### config.mk
export PLATFORM = ihp-sg13g2
export DESIGN_NAME = timer_display
export DESIGN_NICKNAME = d
export VERILOG_FILES = /design/src/rtl/timer_pkg.sv /design/src/rtl/bin2bcd_seq.sv /design/src/rtl/timer_display.sv
export SDC_FILE = /design/constraint.sdc
export NUM_CORES = 1
export LEC_CHECK = 0
export BUFFER_PORTS_ARGS = -buffer_cell sg13g2_buf_2
export CORE_AREA = 17 17 195 198
export CTS_BUF_LIST = sg13g2_buf_8
export CTS_CLUSTER_DIAMETER = 200
export DETAILED_ROUTE_END_ITERATION = 12
export DIE_AREA = 0 0 212 215
export GPL_TIMING_DRIVEN = 0
export PLACE_DENSITY = 0.45
export SLEW_MARGIN = 20
export SYNTH_ARGS = -nofsm -noshare
export SYNTH_HDL_FRONTEND = slang
export SYNTH_SLANG_ARGS = --single-unit
### constraint.sdc
create_clock -name clock -period 2.4 [get_ports clock]
set_input_delay 0.48 -clock clock [delete_from_list [all_inputs] [get_ports clock]]
set_output_delay 0.48 -clock clock [all_outputs]
set_load 0.05 [all_outputs]
### src/rtl/timer_pkg.sv
`default_nettype none
// ============================================================================
// Module   : timer_pkg
// Purpose  : Shared definitions for the countdown-timer display back-end:
//            active-low 7-segment codes, digit slot indices, the BCD
//            converter state encoding and small conversion helpers.
// Ports    : none (package)
// Revision : 1.0 - initial release
// ============================================================================
package timer_pkg;

  // Active-low segment codes, bit7 = dp, bit6 = g ... bit0 = a
  localparam logic [7:0] SEG_0     = 8'hC0;
  localparam logic [7:0] SEG_1     = 8'hF9;
  localparam logic [7:0] SEG_2     = 8'hA4;
  localparam logic [7:0] SEG_3     = 8'hB0;
  localparam logic [7:0] SEG_4     = 8'h99;
  localparam logic [7:0] SEG_5     = 8'h92;
  localparam logic [7:0] SEG_6     = 8'h82;
  localparam logic [7:0] SEG_7     = 8'hF8;
  localparam logic [7:0] SEG_8     = 8'h80;
  localparam logic [7:0] SEG_9     = 8'h90;
  localparam logic [7:0] SEG_D     = 8'hA1;
  localparam logic [7:0] SEG_O     = 8'hA3;
  localparam logic [7:0] SEG_N     = 8'hAB;
  localparam logic [7:0] SEG_E     = 8'h86;
  localparam logic [7:0] SEG_BLANK = 8'hFF;

  // Clearing bit7 lights the decimal point
  localparam logic [7:0] SEG_DP_MASK = 8'h7F;

  // Digit slot indices on the 8-digit panel
  localparam logic [2:0] DIG_SEC_UNITS = 3'd0;
  localparam logic [2:0] DIG_SEC_TENS  = 3'd1;
  localparam logic [2:0] DIG_MIN_UNITS = 3'd2;
  localparam logic [2:0] DIG_MIN_TENS  = 3'd3;
  localparam logic [2:0] DIG_E         = 3'd4;
  localparam logic [2:0] DIG_N         = 3'd5;
  localparam logic [2:0] DIG_O         = 3'd6;
  localparam logic [2:0] DIG_D         = 3'd7;

  // Capture/convert/load sequencing
  typedef enum logic [1:0] {
    IDLE = 2'd0,
    CONV = 2'd1,
    LOAD = 2'd2
  } conv_state_t;

  // Two decimal digits is all the panel can show
  function automatic logic [6:0] clamp99(input logic [6:0] value);
    return (value > 7'd99) ? 7'd99 : value;
  endfunction

  function automatic logic [7:0] bcd_to_seg(input logic [3:0] digit);
    logic [7:0] seg;
    case (digit)
      4'd0:    seg = SEG_0;
      4'd1:    seg = SEG_1;
      4'd2:    seg = SEG_2;
      4'd3:    seg = SEG_3;
      4'd4:    seg = SEG_4;
      4'd5:    seg = SEG_5;
      4'd6:    seg = SEG_6;
      4'd7:    seg = SEG_7;
      4'd8:    seg = SEG_8;
      4'd9:    seg = SEG_9;
      default: seg = SEG_BLANK;
    endcase
    return seg;
  endfunction

endpackage
`default_nettype wire

### src/rtl/bin2bcd_seq.sv
`default_nettype none
// ============================================================================
// Module   : bin2bcd_seq
// Purpose  : Sequential 7-bit binary to two-digit BCD converter. The input is
//            clamped to 99, then 10 is subtracted once per clock while the
//            remainder is 10 or more, counting tens along the way.
// Ports    : clock  - system clock
//            reset  - asynchronous active-high reset
//            start  - latch bin and begin a conversion (wins over a running one)
//            bin    - binary value to convert
//            busy   - conversion in progress
//            valid  - tens/units hold a finished result (held until next start)
//            tens   - BCD tens digit
//            units  - BCD units digit
// Revision : 1.0 - initial release
// ============================================================================
module bin2bcd_seq
  import timer_pkg::*;
(
  input  logic       clock,
  input  logic       reset,
  input  logic       start,
  input  logic [6:0] bin,
  output logic       busy,
  output logic       valid,
  output logic [3:0] tens,
  output logic [3:0] units
);

  logic [6:0] r_rem;
  logic [3:0] r_tens;
  logic       r_active;
  logic       w_ge10;

  assign w_ge10 = (r_rem >= 7'd10);

  always_ff @(posedge clock or posedge reset) begin
    if (reset) begin
      r_rem    <= 7'd0;
      r_tens   <= 4'd0;
      r_active <= 1'b0;
    end else if (start) begin
      r_rem    <= clamp99(bin);
      r_tens   <= 4'd0;
      r_active <= 1'b1;
    end else if (r_active && w_ge10) begin
      r_rem    <= r_rem - 7'd10;
      r_tens   <= r_tens + 4'd1;
    end
  end

  // Once the remainder drops below 10 it is the units digit; result is
  // stable from then until the next start.
  assign busy  = r_active && w_ge10;
  assign valid = r_active && !w_ge10;
  assign tens  = r_tens;
  assign units = r_rem[3:0];

endmodule
`default_nettype wire

### src/rtl/timer_display.sv
`default_nettype none
// ============================================================================
// Module   : timer_display
// Purpose  : Display back-end for the countdown timer. Converts live binary
//            minutes/seconds to BCD and scans an 8-digit common-anode
//            7-segment panel showing MM.SS plus "donE" on the upper digits.
// Ports    : clock   - system clock
//            reset   - asynchronous active-high reset
//            min     - minutes, binary (clamped to 99)
//            sec     - seconds, binary (clamped to 99)
//            blink   - flash the MM.SS digits
//            done    - show "donE" on digits 4..7
//            an      - digit enables, active low
//            dec_cat - segment cathodes, active low (bit7 = dp)
// Revision : 1.0 - initial release
// ============================================================================
module timer_display
  import timer_pkg::*;
#(
  parameter int REFRESH_CNT = 50000,
  parameter int BLINK_SLOTS = 250
) (
  input  logic       clock,
  input  logic       reset,
  input  logic [6:0] min,
  input  logic [6:0] sec,
  input  logic       blink,
  input  logic       done,
  output logic [7:0] an,
  output logic [7:0] dec_cat
);

  localparam int TICK_W  = (REFRESH_CNT > 1) ? $clog2(REFRESH_CNT) : 1;
  localparam int BLINK_W = (BLINK_SLOTS > 1) ? $clog2(BLINK_SLOTS) : 1;
  localparam logic [TICK_W-1:0]  TICK_LAST  = TICK_W'(REFRESH_CNT - 1);
  localparam logic [BLINK_W-1:0] BLINK_LAST = BLINK_W'(BLINK_SLOTS - 1);

  // --------------------------------------------------------------------------
  // Capture and conversion control
  // --------------------------------------------------------------------------
  conv_state_t r_state, w_next_state;
  logic        w_start, w_load;
  logic [6:0]  w_min_clamped, w_sec_clamped;
  logic [6:0]  r_min_cap, r_sec_cap;
  logic        w_min_busy, w_sec_busy, w_min_valid, w_sec_valid;
  logic [3:0]  w_min_tens, w_min_units, w_sec_tens, w_sec_units;
  logic [3:0]  r_min_tens, r_min_units, r_sec_tens, r_sec_units;

  assign w_min_clamped = clamp99(min);
  assign w_sec_clamped = clamp99(sec);

  always_ff @(posedge clock or posedge reset) begin
    if (reset) r_state <= IDLE;
    else       r_state <= w_next_state;
  end

  always_comb begin
    w_next_state = r_state;
    w_start      = 1'b0;
    w_load       = 1'b0;
    case (r_state)
      IDLE: begin
        if ((w_min_clamped != r_min_cap) || (w_sec_clamped != r_sec_cap)) begin
          w_start      = 1'b1;
          w_next_state = CONV;
        end
      end
      CONV: begin
        if (w_min_valid && w_sec_valid && !w_min_busy && !w_sec_busy)
          w_next_state = LOAD;
      end
      LOAD: begin
        w_load       = 1'b1;
        w_next_state = IDLE;
      end
      default: w_next_state = IDLE;
    endcase
  end

  always_ff @(posedge clock or posedge reset) begin
    if (reset) begin
      r_min_cap <= 7'd0;
      r_sec_cap <= 7'd0;
    end else if (w_start) begin
      r_min_cap <= w_min_clamped;
      r_sec_cap <= w_sec_clamped;
    end
  end

  bin2bcd_seq u_min_conv (
    .clock (clock),
    .reset (reset),
    .start (w_start),
    .bin   (w_min_clamped),
    .busy  (w_min_busy),
    .valid (w_min_valid),
    .tens  (w_min_tens),
    .units (w_min_units)
  );

  bin2bcd_seq u_sec_conv (
    .clock (clock),
    .reset (reset),
    .start (w_start),
    .bin   (w_sec_clamped),
    .busy  (w_sec_busy),
    .valid (w_sec_valid),
    .tens  (w_sec_tens),
    .units (w_sec_units)
  );

  // All four digits update together so the panel never shows a mixed value
  always_ff @(posedge clock or posedge reset) begin
    if (reset) begin
      r_min_tens  <= 4'd0;
      r_min_units <= 4'd0;
      r_sec_tens  <= 4'd0;
      r_sec_units <= 4'd0;
    end else if (w_load) begin
      r_min_tens  <= w_min_tens;
      r_min_units <= w_min_units;
      r_sec_tens  <= w_sec_tens;
      r_sec_units <= w_sec_units;
    end
  end

  // --------------------------------------------------------------------------
  // Scan counter and blink phase
  // --------------------------------------------------------------------------
  logic [TICK_W-1:0]  r_tick;
  logic [2:0]         r_idx;
  logic [BLINK_W-1:0] r_blink_cnt;
  logic               r_blink_phase;
  logic               w_scan_tick;

  assign w_scan_tick = (r_tick == TICK_LAST);

  always_ff @(posedge clock or posedge reset) begin
    if (reset) begin
      r_tick <= '0;
      r_idx  <= 3'd0;
    end else if (w_scan_tick) begin
      r_tick <= '0;
      r_idx  <= r_idx + 3'd1;
    end else begin
      r_tick <= r_tick + 1'b1;
    end
  end

  always_ff @(posedge clock or posedge reset) begin
    if (reset) begin
      r_blink_cnt   <= '0;
      r_blink_phase <= 1'b0;
    end else if (!blink) begin
      r_blink_cnt   <= '0;
      r_blink_phase <= 1'b0;
    end else if (w_scan_tick) begin
      if (r_blink_cnt == BLINK_LAST) begin
        r_blink_cnt   <= '0;
        r_blink_phase <= ~r_blink_phase;
      end else begin
        r_blink_cnt   <= r_blink_cnt + 1'b1;
      end
    end
  end

  // --------------------------------------------------------------------------
  // Digit select and segment output registers
  // --------------------------------------------------------------------------
  logic [7:0] w_seg, w_an;
  logic       w_blank;
  logic [7:0] r_an, r_dec_cat;

  always_comb begin
    w_seg   = SEG_BLANK;
    w_blank = 1'b0;
    case (r_idx)
      DIG_SEC_UNITS: w_seg = bcd_to_seg(r_sec_units);
      DIG_SEC_TENS:  w_seg = bcd_to_seg(r_sec_tens);
      DIG_MIN_UNITS: w_seg = bcd_to_seg(r_min_units) & SEG_DP_MASK;
      DIG_MIN_TENS:  w_seg = bcd_to_seg(r_min_tens);
      DIG_E:         w_seg = SEG_E;
      DIG_N:         w_seg = SEG_N;
      DIG_O:         w_seg = SEG_O;
      DIG_D:         w_seg = SEG_D;
      default:       w_seg = SEG_BLANK;
    endcase
    // Upper digits only exist while "donE" is shown; lower ones flash
    if (r_idx >= DIG_E) begin
      if (!done) w_blank = 1'b1;
    end else if (r_blink_phase) begin
      w_blank = 1'b1;
    end
    // A blanked slot also drops its anode so nothing ghosts
    w_an = w_blank ? 8'hFF : ~(8'h01 << r_idx);
    if (w_blank) w_seg = SEG_BLANK;
  end

  always_ff @(posedge clock or posedge reset) begin
    if (reset) begin
      r_an      <= 8'hFF;
      r_dec_cat <= 8'hFF;
    end else begin
      r_an      <= w_an;
      r_dec_cat <= w_seg;
    end
  end

  assign an      = r_an;
  assign dec_cat = r_dec_cat;

endmodule
`default_nettype wire

### ihp-sg13g2_excerpts/config.mk
# Some lines of ihp-sg13g2/config.mk
# The design's config.mk overrides what is set with ?=.
export DONT_USE_CELLS += \
sg13g2_lgcp_1 \
sg13g2_sighold \
sg13g2_slgcp_1 \
sg13g2_dfrbp_2
export IO_PLACER_V ?= Metal2
export IO_PLACER_H ?= Metal3
export CORE_MARGIN ?= 17.5
export PLACE_DENSITY ?= 0.65
export MIN_ROUTING_LAYER    ?= Metal2
export MAX_ROUTING_LAYER    ?= Metal5
### ihp-sg13g2_excerpts/tech.lef
# Some lines of ihp-sg13g2/lef/sg13g2_tech.lef
LAYER Metal2
  TYPE ROUTING ;
  DIRECTION VERTICAL ;
  PITCH 0.48 ;
  WIDTH 0.20 ;
END Metal2
LAYER Metal3
  TYPE ROUTING ;
  DIRECTION HORIZONTAL ;
  PITCH 0.42 ;
  WIDTH 0.20 ;
END Metal3
LAYER Metal4
  TYPE ROUTING ;
  DIRECTION VERTICAL ;
  PITCH 0.48 ;
  WIDTH 0.20 ;
END Metal4
LAYER Metal5
  TYPE ROUTING ;
  DIRECTION HORIZONTAL ;
  PITCH 0.42 ;
  WIDTH 0.20 ;
END Metal5
# Some lines of ihp-sg13g2/lef/sg13g2_stdcell.lef
SITE CoreSite
  CLASS CORE ;
  SIZE 0.48 BY 3.78 ;
END CoreSite
### ihp-sg13g2_excerpts/setRC.tcl
# Some lines of ihp-sg13g2/setRC.tcl
# kohm/um and pF/um, for estimates until the routed wires are extracted.
set_layer_rc -layer Metal2 -resistance 2.53519E-03 -capacitance 1.69121E-04
set_layer_rc -layer Metal3 -resistance 1.54329E-03 -capacitance 1.82832E-04
set_layer_rc -layer Metal4 -resistance 6.31424E-04 -capacitance 1.66454E-04
set_layer_rc -layer Metal5 -resistance 6.84051E-04 -capacitance 8.57431E-05
set_wire_rc -signal -resistance 2.07259E-03 -capacitance 1.73072E-04
set_wire_rc -clock -resistance 2.48603E-03 -capacitance 1.44812E-04
### ihp-sg13g2_excerpts/cells.lib
/* Excerpt of the cell library that the flow read, with its values unchanged. Cells: for some kinds
   of gate, the type with the most instances after synthesis (run 1). It also covers part of the
   worst setup path after synthesis (run 1). Some of that path's arcs have their delay table, in
   full. Other cells, attributes and tables are omitted. */
/* ihp-sg13g2/lib/sg13g2_stdcell_typ_1p20V_25C.lib */
library (sg13g2_stdcell_typ_1p20V_25C) {
  delay_model : table_lookup;
  capacitive_load_unit (1,pf);
  leakage_power_unit : "1pW";
  time_unit : "1ns";
  voltage_unit : "1V";
  nom_temperature : 25;
  nom_voltage : 1.2;
  operating_conditions (sg13g2_stdcell_typ_1p20V_25C) {
    process : 1;
    temperature : 25;
    voltage : 1.2;
  }
  lu_table_template (TIMING_DELAY_7x7ds1) {
    variable_1 : input_net_transition;
    variable_2 : total_output_net_capacitance;
  }
  cell (sg13g2_buf_2) {
    area : 9.072;
    pin (X) {
      direction : "output";
      function : "A";
      timing () {
        related_pin : "A";
        timing_sense : positive_unate;
        timing_type : combinational;
        cell_fall (TIMING_DELAY_7x7ds1) {
          index_1 ("0.0186, 0.0966, 0.174, 0.3294, 0.6408, 1.263, 2.5074");
          index_2 ("0.001, 0.0468, 0.078, 0.1296, 0.216, 0.36, 0.6");
          values ( \
            "0.0610477, 0.122568, 0.157706, 0.215185, 0.311077, 0.470558, 0.736255", \
            "0.0973287, 0.160149, 0.195372, 0.252816, 0.348678, 0.508213, 0.773823", \
            "0.121182, 0.185907, 0.221283, 0.278717, 0.374545, 0.533945, 0.799671", \
            "0.154834, 0.224317, 0.259635, 0.317004, 0.4127, 0.572011, 0.837483", \
            "0.200369, 0.278554, 0.314848, 0.371552, 0.466412, 0.625818, 0.890958", \
            "0.25536, 0.348347, 0.386094, 0.442896, 0.537948, 0.696205, 0.961124", \
            "0.323575, 0.436744, 0.478766, 0.539276, 0.635419, 0.794093, 1.05872" \
          );
        }
      }
    }
    pin (A) {
      direction : "input";
      capacitance : 0.00261926;
    }
  }
  cell (sg13g2_dfrbpq_1) {
    area : 48.9888;
    cell_leakage_power : 510.516;
    pin (Q) {
      direction : "output";
      function : "IQ";
    }
    pin (CLK) {
      direction : "input";
      capacitance : 0.00276968;
    }
    pin (D) {
      direction : "input";
      capacitance : 0.00141962;
    }
    pin (RESET_B) {
      direction : "input";
      capacitance : 0.00508666;
    }
    ff (IQ,IQN) {
      clear : "RESET_B'";
      clocked_on : "CLK";
      next_state : "D";
    }
  }
  cell (sg13g2_inv_1) {
    area : 5.4432;
    cell_leakage_power : 63.0032;
    pin (Y) {
      direction : "output";
      function : "!(A)";
    }
    pin (A) {
      direction : "input";
      capacitance : 0.00286745;
    }
  }
  cell (sg13g2_mux2_1) {
    area : 18.144;
    cell_leakage_power : 246.339;
    pin (X) {
      direction : "output";
      function : "(!S*A0)+(S*A1)";
    }
    pin (A0) {
      direction : "input";
      capacitance : 0.00278055;
    }
    pin (A1) {
      direction : "input";
      capacitance : 0.00288461;
    }
    pin (S) {
      direction : "input";
      capacitance : 0.00505031;
    }
  }
  cell (sg13g2_nand2_1) {
    area : 7.2576;
    cell_leakage_power : 81.2456;
    pin (Y) {
      direction : "output";
      function : "!(A*B)";
    }
    pin (A) {
      direction : "input";
      capacitance : 0.00288593;
    }
    pin (B) {
      direction : "input";
      capacitance : 0.00297812;
    }
  }
  cell (sg13g2_nand2_2) {
    area : 10.8864;
    pin (Y) {
      direction : "output";
      function : "!(A*B)";
      timing () {
        related_pin : "B";
        timing_sense : negative_unate;
        timing_type : combinational;
        cell_fall (TIMING_DELAY_7x7ds1) {
          index_1 ("0.0186, 0.0966, 0.174, 0.3294, 0.6408, 1.263, 2.5074");
          index_2 ("0.001, 0.0468, 0.078, 0.1296, 0.216, 0.36, 0.6");
          values ( \
            "0.0335398, 0.133185, 0.199677, 0.309473, 0.493418, 0.799786, 1.31017", \
            "0.0573555, 0.170153, 0.237361, 0.347459, 0.53152, 0.838136, 1.34871", \
            "0.0707263, 0.201703, 0.271956, 0.383336, 0.567648, 0.874229, 1.38559", \
            "0.0874377, 0.253501, 0.332187, 0.450887, 0.638709, 0.946017, 1.45676", \
            "0.109149, 0.33448, 0.431088, 0.567201, 0.771483, 1.08904, 1.60204", \
            "0.141235, 0.454795, 0.580609, 0.752435, 0.993675, 1.34648, 1.8855", \
            "0.190172, 0.620193, 0.797667, 1.02807, 1.33693, 1.76615, 2.37824" \
          );
        }
      }
    }
    pin (A) {
      direction : "input";
      capacitance : 0.00559162;
    }
    pin (B) {
      direction : "input";
      capacitance : 0.00571313;
    }
  }
  cell (sg13g2_nor2_1) {
    area : 7.2576;
    cell_leakage_power : 82.9235;
    pin (Y) {
      direction : "output";
      function : "!(A+B)";
    }
    pin (A) {
      direction : "input";
      capacitance : 0.00304068;
    }
    pin (B) {
      direction : "input";
      capacitance : 0.00291906;
    }
  }
}
# Use of the excerpt's cells after synthesis (run 1)
# synth_cell_usage
cell,n,area_um2
dfrbpq_1,98,4800.9
nor2_1,57,413.7
mux2_1,45,816.5
inv_1,38,206.8
nand2_1,36,261.3
buf_2,5,45.4
nand2_2,2,21.8
other types (25),262,2808.4
total,543,9374.7

# Slew, load and delay along the worst setup path after synthesis (run 1)
# Ideal clock, no wire load.
# synth_launch
kind,input port to flip-flop
input_arrival_ns,0.4800
# synth_arcs
cell,pins,edges,input_transition_ns,load_cap_pF,cell_delay_ns,out_arrival_ns
nand2_2,B -> Y,rise -> fall,0.0000,0.0218,0.0718,0.5518
nor2_1,A -> Y,fall -> rise,0.0731,0.0098,0.1119,0.6637
mux2_1,S -> X,rise -> fall,0.1021,0.0030,0.1793,0.8430
a221oi_1,A2 -> Y,fall -> rise,0.0355,0.0031,0.1439,0.9868
a21oi_1,A2 -> Y,rise -> fall,0.1088,0.0061,0.0996,1.0864
buf_4,A -> X,fall -> fall,0.0714,0.0510,0.1228,1.2092
buf_2,A -> X,fall -> fall,0.0539,0.0294,0.1159,1.3251
a21o_1,B1 -> X,fall -> fall,0.0574,0.0014,0.1075,1.4326
# synth_path_end
arrival_ns,1.4326
t_required_ns,2.2810
path_slack_ns,0.8484

==> results, run 1 <==
- After synthesis, the most frequently instantiated cells are sg13g2_dfrbpq_1, sg13g2_nor2_1, sg13g2_mux2_1.
- The type of the tightest min-delay check is register to register.
- The worst setup path category is input pin to register.
- The floorplan step set the die height to 215 um.
- The latest clock arrival within the worst-skew pair is 0.23 ns.
- The required arrival time at the worst endpoint is around 2.5 ns.
- The detailed-routing iteration count for the pre-antenna-repair pass is 4.
- The critical path goes through buf_2 > nand2_2 > and3_1 > a221oi_1 > nor4_1 > a21oi_1 > buf_4 > buf_1 > buf_8 > buf_1 > mux2_1.
- The total detailed-routing wirelength is 15.7 mm.
- Of the total synthesized cell area, the portion taken by AND, OR, NAND and NOR gates is 0.205.
- The count of cell types in the netlist is 32.
- The number of buffer and inverter stages on the critical path is 5.
- For this design, the slowest cell found on the critical path is sg13g2_buf_1.
- The average routed wire per standard cell is 24.7 um.
- The worst vdd rail ir drop is 4420 uV.
- The count of port buffers added during placement is 33.
- In this run the power density over the cells is between 500 and 600 mW/mm2.
- The synthesized net count is 561.
- STA classifies the critical path startpoint as an input pin.
- After synthesis, the mean cell area works out to 17.3 um2.
- Counting I/O delays and the setup requirement, the final critical path takes approximately 2.1 ns.
- For this run, the number of Yosys warnings is 1.
- At the end of the flow, the number of nets in the layout was 642.
- Across the run, the number of max-cap violations was 0.
- The number of buffers between clock root and the deepest sink is 2.
- The number of failing setup endpoints in the final timing report is 0.
- The cts-stage hold buffer count is 0.
- The delay of the slowest cell on the worst path is 0.25 ns.
- The floorplan die width is 212 um.
- The fraction of layout instances using a drive strength above 1 is 0.0991.
- The peak fanout along the critical path is 8.
- Setup slack on the critical path of the routed design comes to 0.314 ns.
- The arrival time of the worst setup path is approximately 2.2 ns.
- The post-route core utilization is 0.328.
- After filler insertion, the fill cell instance count of the layout stands at between 2000 and 2500.
- TritonCTS built the clock tree.
- The share of the synthesized area in compound gates (AO/OA/AOI/OAI) is 0.0621.
- The static leakage is 1370 nW.
- The number of remaining DRC errors is 0.
- Post-CTS repair changed the size of 0 cells.
- The run finished, with violations left.
- In this run the tightest slew margin relative to its limit is 0.887.
- Setup repair after global routing left no endpoint under its margin.
- The largest area contributor in the synthesized netlist is sg13g2_dfrbpq_1.
- The via density per instance is 5.99.
- The number of global-route vias before repair was 3983.
- For this configuration, the core starts out at a cell density of 0.297.
- The wire length of the first global-routing pass is between 20 and 30 mm.
- By instance count, the leading cell after synthesis is sg13g2_dfrbpq_1.
- The area of all placed cells without fillers is 0.0104 mm2.
- In this run the clock root is driven by a sg13g2_buf_8.
- The design draws between 5 and 6 mW.
- The share of the clock period used by the worst path after layout is 0.869.
- The timing-limited maximum frequency is ~0.48 GHz.
- The core region is approximately 0.032 mm2.
- During tapcell insertion the tool placed 0 well taps.
- Of the synthesized area, sequential elements account for 0.512.
- The half-perimeter wire length of the detailed placement result is 12.0 mm.
- The count of nets left with antenna violations once routing finished came out at 0.
- Prior to clock tree synthesis, the placed netlist has a worst setup slack of 0.0456 ns.
- Final hold analysis gives a worst-case slack of 0.283 ns.
- The synthesized area is 0.00938 mm2.
- The most frequent cell on the critical path is sg13g2_buf_1.
- Across every metal layer, demand over resource in global routing totals 0.0485.
- The number of antenna violations at the first check in global routing came to 0.
- After synthesis, the cell types taking the most area are sg13g2_dfrbpq_1, sg13g2_mux2_1, sg13g2_xnor2_1.
- The congestion estimate from routability-driven global placement came to 0.470.
- Counting every sink on the clock net gives 98.
- The max-fanout violation count is 1.
- The final hold violation count is 0.
- The signed area change from the synthesized netlist to the final layout is 10.5%.
- Buffers added to address setup during post-CTS repair amount to 0.
- 0 antenna diodes ended up in the layout.
- The number of placement rows is 47.
- The number of pins exceeding their max-slew limit in the final report was 0.
- The instance count of the mapped netlist is 543.
- For this run the aggregate overflow at the end of global routing stands at 0.
- For the pin with the worst max-slew slack, the measured transition is 0.283 ns.
- Pin placement for this block handled 34 I/O pins.
- Broken down by cell family, the worst path's largest delay share belongs to buffers and inverters.
- The share of synthesized area in the top cell type comes to 0.512.
- The H-tree was split into 4 levels.
- The synthesis-stage register bit count is 98.
- Of the post-synthesis cell area, the part taken by muxes is 0.0871.
- The first routing iteration left ~190 violations.
- The combinational family with the most area after synthesis is simple AND/OR/NAND/NOR gates.
- Between clock sinks in the finished design, the worst skew comes to 0.00431 ns.
- The most used flip-flop cell after synthesis is sg13g2_dfrbpq_1.
- The floorplan die area is between 0.04 and 0.05 mm2.
- The XOR/XNOR share of the synthesized area is 0.0790.
- Entering global routing, the biggest net connects 17 pins.
- The kind of end point of the critical path is a register.
- The total cell area at the placement stage is between 0.009 and 0.01 mm2.
- The clock-pin slew on the worst setup and hold paths is 0.03 ns.
- The via total after detailed routing is 3811.
- In this run, CTS created clock tree buffers numbering 17.
- The checks that failed: fanout limit.
[logic make-up after synthesis]
family,count (synthesis)
buffers and inverters,73
AND/OR/NAND/NOR,217
flip-flops,98
multiplexers,45
AO/OA/AOI/OAI,59
XOR/XNOR,51
[path summary, 6_finish.rpt]
path / start / end / slack, ns / cells after the start
worst min-delay path: r_tick[3] / r_tick[3] / 0.28 / 1
worst max-delay path: min[5] / r_sec_cap[6] / 0.31 / 11
max in group asynchronous: reset / u_sec_conv.r_rem[0] / 1.16 / 5
worst max register to register: r_min_cap[0] / r_sec_cap[6] / 0.52 / 10
worst min register to register: r_tick[3] / r_tick[3] / 0.28 / 1
min in group asynchronous: reset / r_sec_cap[2] / 0.68 / 3
[per-stage QoR]
stage	cells	setup TNS, ns
floorplan	543	0
global placement	576	-74.04
detailed placement	605	0
CTS	636	0
global route	636	0
finish	636	0
[layout by cell type, fill, tap and decap left out, types with 3 or more instances in the layout]
| cell type | instances |
|---|---|
| sg13g2_nor2_1 | 57 |
| sg13g2_nand4_1 | 14 |
| sg13g2_or3_1 | 3 |
| sg13g2_buf_2 | 38 |
| sg13g2_mux2_1 | 45 |
| sg13g2_buf_1 | 56 |
| sg13g2_a21o_1 | 5 |
| sg13g2_nand2b_1 | 9 |
| sg13g2_a221oi_1 | 3 |
| sg13g2_and3_1 | 4 |
| sg13g2_a22oi_1 | 7 |
| sg13g2_and4_1 | 4 |
| sg13g2_buf_8 | 19 |
| sg13g2_or2_1 | 13 |
| sg13g2_xnor2_1 | 32 |
| sg13g2_nand2_1 | 36 |
| sg13g2_inv_1 | 52 |
| sg13g2_nor4_1 | 10 |
| sg13g2_o21ai_1 | 32 |
| sg13g2_dfrbpq_1 | 98 |
| sg13g2_xor2_1 | 19 |
| sg13g2_nor3_1 | 15 |
| sg13g2_a21oi_1 | 12 |
| sg13g2_nand3_1 | 14 |
| sg13g2_and2_1 | 14 |
| sg13g2_nor2b_1 | 16 |
[metal layers]
metal   vias up  global-route usage  wire (um)
Metal4        0                   0        279
Metal1     2060                   -          -
Metal2     1703               0.112       7970
Metal5        -                   0          0
Metal3       48              0.0848       7480
[layout make-up]
cell class / instances / area (um2) / share of cell area
multi-input cells: 372 / 4060 / 0.392
clock buffers: 17 / 401 / 0.0387
repair buffers: 62 / 510 / 0.0492
inverters: 38 / 207 / 0.0200
plain buffers: 35 / 303 / 0.0292
flip-flops and latches: 98 / 4800 / 0.463
clock inverters: 14 / 76.2 / 0.00735
[power breakdown]
group | internal [mW] | switching, mW
Sequential | 2.78 | 0.170
Clock | 0.534 | 0.425
Combinational | 0.672 | 0.611
[registers in the layout (all words and copies together), names as in the netlist, 7 cells and up]
name and flops:
r_sec_cap 7, dec_cat 8, u_min_conv.r_rem 7, r_tick 16, an 7, u_sec_conv.r_rem 7
r_min_cap 7, r_blink_cnt 8
[worst reg2reg max path, stage by stage (launching register included)]
cell	delay, ns
sg13g2_dfrbpq_1	0.22
sg13g2_xor2_1	0.12
sg13g2_or3_1	0.08
sg13g2_a21o_1	0.12
sg13g2_a221oi_1	0.09
sg13g2_a21oi_1	0.12
sg13g2_buf_4	0.13
sg13g2_buf_1	0.25
sg13g2_buf_8	0.16
sg13g2_buf_1	0.24
sg13g2_mux2_1	0.23
(Power assumes the default switching activity.)
==> run 2: changes to the inputs <==
ABC_AREA = 1   (was unset)
CORE_AREA = 17 17 192 195   (was 17 17 195 198)
DIE_AREA = 0 0 209 212   (was 0 0 212 215)
PLACE_DENSITY = 0.5   (was 0.45)
==> run 2 against run 1 <==
Hold slack got worse by 0.0062 ns. Synthesized cell count rose by 9.9%. Register-to-register slack better by 0.11 ns. Clock skew increased by 0.0047 ns. Sequential share of layout area grew 1.6 points. Count of clock-buffer cells in the layout did not move. Routed wire length decreased by 0.72%. The flow still finishes with violations (fanout limit). Largest power group unchanged. Fmax grew 4.9%.
==> results, run 2 <==
- The run finished, with violations left.
- The final reports fail on fanout limit.
- The min-delay analysis places its worst path in the category register to register.
- CTS placed an instance of sg13g2_buf_8 at the clock tree root.
- The global routing usage summed across all routing layers is 0.0500 (+0.00153).
- The cell count after placement came to 655 (+8.3%).
- The worst vdd rail ir drop is 9220 uV (+110%).
- The largest individual stage delay along the critical path comes from the cell sg13g2_buf_1.
- The detailed-routing iteration count for the pre-antenna-repair pass is 4 (unchanged).
- The number of flip-flops under the largest register name came to 16 (unchanged).
- The signal on the critical path passes through buf_2 > nand2_1 > nand2b_1 > nand2b_1 > xnor2_1 > nor2_1 > nand3_1 > nand2_1 > buf_1 > buf_2 > buf_1 > buf_2 > buf_1 > a21o_1.
- The max-fanout violation count is 1 (unchanged).
- The synthesis-stage register bit count was 98 (unchanged).
- The routability congestion estimate is 0.486 (+3.4%).
- The half-perimeter wire length of the detailed placement result was 12.0 mm (+0.27%).
- The kind of end point of the critical path is a register.
- The final setup TNS is 0 ns (unchanged).
- The number of buffer and inverter stages on the critical path is 6 (+1).
- The peak fanout along the critical path is 8 (unchanged).
- The time the final worst path needs with I/O delays and setup is 1.99 ns (-0.0976 ns).
- The number of cells on the critical path is 14 (+3).
- The fraction of layout instances using a drive strength above 1 came to 0.0875 (-0.0116).
- The sum of Metal3 wire segment lengths after detailed routing is 7.12 mm (-4.8%).
- The final total power is 5.17 mW (-0.43%).
- The CTS buffer count was 17 (unchanged).
- The total overflow reported by the global router is 0 (unchanged).
- Ranked by instance count, the synthesized netlist is headed by sg13g2_dfrbpq_1, sg13g2_inv_1, sg13g2_nand2_1.
- The latest clock arrival within the worst-skew pair is 0.24 ns (about the same).
- The number of well taps is 0 (unchanged).
- The worst setup skew after layout is 0.00903 ns (+0.00472 ns).
- The non-filler instance count after layout was 686 (+7.9%).
- The number of setup buffers added after CTS is 0 (unchanged).
- The static leakage is 1310 nW (-4.0%).
- The die height is 212 um (-1.4%).
- The synthesized area is 0.00906 mm2 (-3.4%).
- The cts-stage hold buffer count is 0 (unchanged).
- The share of the clock period used by the worst path after layout was 0.828 (-0.0407).
- The startpoint of the most critical setup path is sec[6].
- The floorplan die area is 0.0443 mm2 (-2.8%).
- The post-route Metal2 wirelength is 8.19 mm (+2.8%).
- The number of diodes is 0 (unchanged).
- The depth of the most critical reg-to-reg path came to 13 (+3).
- The number of buffers between clock root and the deepest sink is 2 (unchanged).
- The number of top-level pins is 34 (unchanged).
- The final hold violation count is 0 (unchanged).
- The cell family contributing the most delay on the critical path is buffers and inverters.
- The minimum setup slack among reg-to-reg paths is 0.63 ns (+0.11 ns).
- The instance count of the mapped netlist came to 597 (+9.9%).
- The endpoint of the most critical setup path is r_min_cap[5].
- The delay of the slowest cell on the worst path was 0.18 ns (-0.07 ns).
- The number of warnings reported in the yosys synthesis log came to 1 (unchanged).
- The max capacitance violation total is 0 (unchanged).
- The number of pins exceeding their max-slew limit in the final report is 0 (unchanged).
- The timing-limited maximum frequency is 0.503 GHz (+4.9%).
- The average routed wire per standard cell is 22.8 um (-8.0%).
- The critical path in this run is classified as input pin to register.
- In the layout the commonest cells are sg13g2_inv_1, sg13g2_dfrbpq_1, sg13g2_nand2_1, sg13g2_nor2_1, sg13g2_o21ai_1.
- The floorplan die width was 209 um (-1.4%).
- The via total after detailed routing was 4007 (+5.1%).
- The number of placement rows is 46 (-2.1%).
- The ratio of total power to cell area was 516 mW/mm2 (+3.0%).
- The number of antenna violations at the first check in global routing was 0 (unchanged).
- sg13g2_dfrbpq_1 is the most common cell in the netlist.
- The transition at the pin with the smallest max-transition slack is 0.315 ns (+0.0318 ns).
- The arrival time of the worst setup path was 2.11 ns (-0.09 ns).
- The start of the worst register-to-register path is r_sec_cap[6].
- The area share of the largest cell type after synthesis is 0.530 (+0.0180).
- The number of sinks handled by clock tree synthesis is 98 (unchanged).
- The synthesized net count came to 615 (+9.6%).
- The sequential area share after synthesis was 0.530 (+0.0180).
- The clock-pin slew on the worst setup and hold paths is 0.03 ns (about the same).
- Setup repair after global routing left no endpoint under its margin.
- The commonest register cell after synthesis is sg13g2_dfrbpq_1.
- By area the synthesized netlist is led by sg13g2_dfrbpq_1, sg13g2_nand2_1, sg13g2_inv_1.
- The final net count was 692 (+7.8%).
- The pin count of the biggest net entering global routing is 17 (unchanged).
- STA classifies the critical path startpoint as an input pin.
- The CTS tree is built.
- The mean area per synthesized cell is 15.2 um2 (-12%).
- The number of nets with antenna violations after routing is 0 (unchanged).
- The most common cell after layout, fill and taps aside is sg13g2_inv_1.
- The count of port buffers added during placement is 33 (unchanged).
- The number of global-route vias before repair is 4248 (+6.7%).
- The DRC violation total after the first TritonRoute iteration is 118 (-39%).
- The count of cell types in the netlist was 28 (-13%).
- More flip-flops sit in one register than any other, and that register is r_tick.
- Of all cell types, the one taking the most synthesized area is sg13g2_dfrbpq_1.
- The via density per instance is 5.84 (-2.5%).
- The number of failing setup endpoints in the final timing report is 0 (unchanged).
- The end of the worst register-to-register path is r_min_cap[5].
- The tightest slew margin relative to the limit is 0.874 (-0.0127).
- The wire length of the first global-routing pass is 25.9 mm (+2.2%).
- The number of H-tree branching levels came to 4 (unchanged).
- The worst hold margin is 0.277 ns (-0.00618 ns).
- The standard cell core area is 0.0304 mm2 (-3.7%).
- The final-layout fill cell count was 1996 (-3.4%).
- The total detailed-routing wirelength is 15.6 mm (-0.72%).
- The routed wire length on Metal4 came to 302 um (+8.2%).
- The initial core utilization is 0.298 (+0.000952).
- The signed area change from the synthesized netlist to the final layout is 10.6% (about the same).
- The post-cts gate resize count is 0 (unchanged).
- The number of remaining DRC errors was 0 (unchanged).
- The required arrival time at the worst endpoint came to 2.52 ns (about the same).
## run 2: cell count changes after synthesis, moves of 13 or more
| cell | previous run | this run |
|---|---|---|
| sg13g2_inv_1 | 38 | 94 |
| sg13g2_mux2_1 | 45 | 2 |
| sg13g2_nand2_1 | 36 | 76 |
| sg13g2_o21ai_1 | 32 | 55 |
| sg13g2_a21oi_1 | 12 | 30 |
| sg13g2_xor2_1 | 19 | 3 |
| sg13g2_buf_1 | 27 | 12 |
| sg13g2_or2_1 | 13 | 0 |
## run 2: worst min-delay path by stage
stage / start / to / slack (ns) / cells past startpoint
global placement: r_tick[1] / r_tick[1] / 0.27 / 1
global route: r_tick[0] / r_tick[0] / 0.30 / 1
detailed placement: r_tick[1] / r_tick[1] / 0.27 / 1
CTS: r_tick[1] / r_tick[1] / 0.28 / 1
floorplan: r_tick[1] / r_tick[1] / 0.26 / 1
finish: r_tick[1] / r_tick[1] / 0.28 / 1
## run 2: cell families after synthesis
kind of cell,after synthesis,synth area share
multiplexers,2,0.00401
AND/OR/NAND/NOR,254,0.236
AO/OA/AOI/OAI,98,0.103
buffers and inverters,109,0.0693
flip-flops,98,0.530
XOR/XNOR,36,0.0577
## run 2: routing by layer
| layer | vias up | GRT usage | share of wire |
|---|---|---|---|
| Metal3 | 50 | 0.0805 | 0.46 |
| Metal5 | - | 0 | 0 |
| Metal1 | 2157 | - | - |
| Metal2 | 1800 | 0.123 | 0.52 |
| Metal4 | 0 | 0.00151 | 0.019 |
## run 2: area by class of cell
class / count / area [um2] / area share
Timing Repair Buffer: 58 / 481 / 0.0480
Inverter: 95 / 523 / 0.0522
Clock buffer: 17 / 401 / 0.0400
Buffer: 14 / 105 / 0.0105
Multi-Input combinational cell: 390 / 3630 / 0.362
Sequential cell: 98 / 4800 / 0.479
Clock inverter: 14 / 76.2 / 0.00761
## run 2: through the flow
step / worst slack, ns / cell area [um2] / utilization
after global placement: -0.725 / 9360 / 0.308
after CTS: 0.374 / 10000 / 0.330
after detailed placement: 0.125 / 9540 / 0.314
final: 0.412 / 10000 / 0.330
after floorplan: 0.0238 / 9060 / -
after global routing: 0.171 / 10000 / 0.330
## run 2: report_power, final
part	internal (mW)	switching, mW
Clock	0.534	0.421
Sequential	2.81	0.178
Combinational	0.491	0.727
Total	3.84	1.33
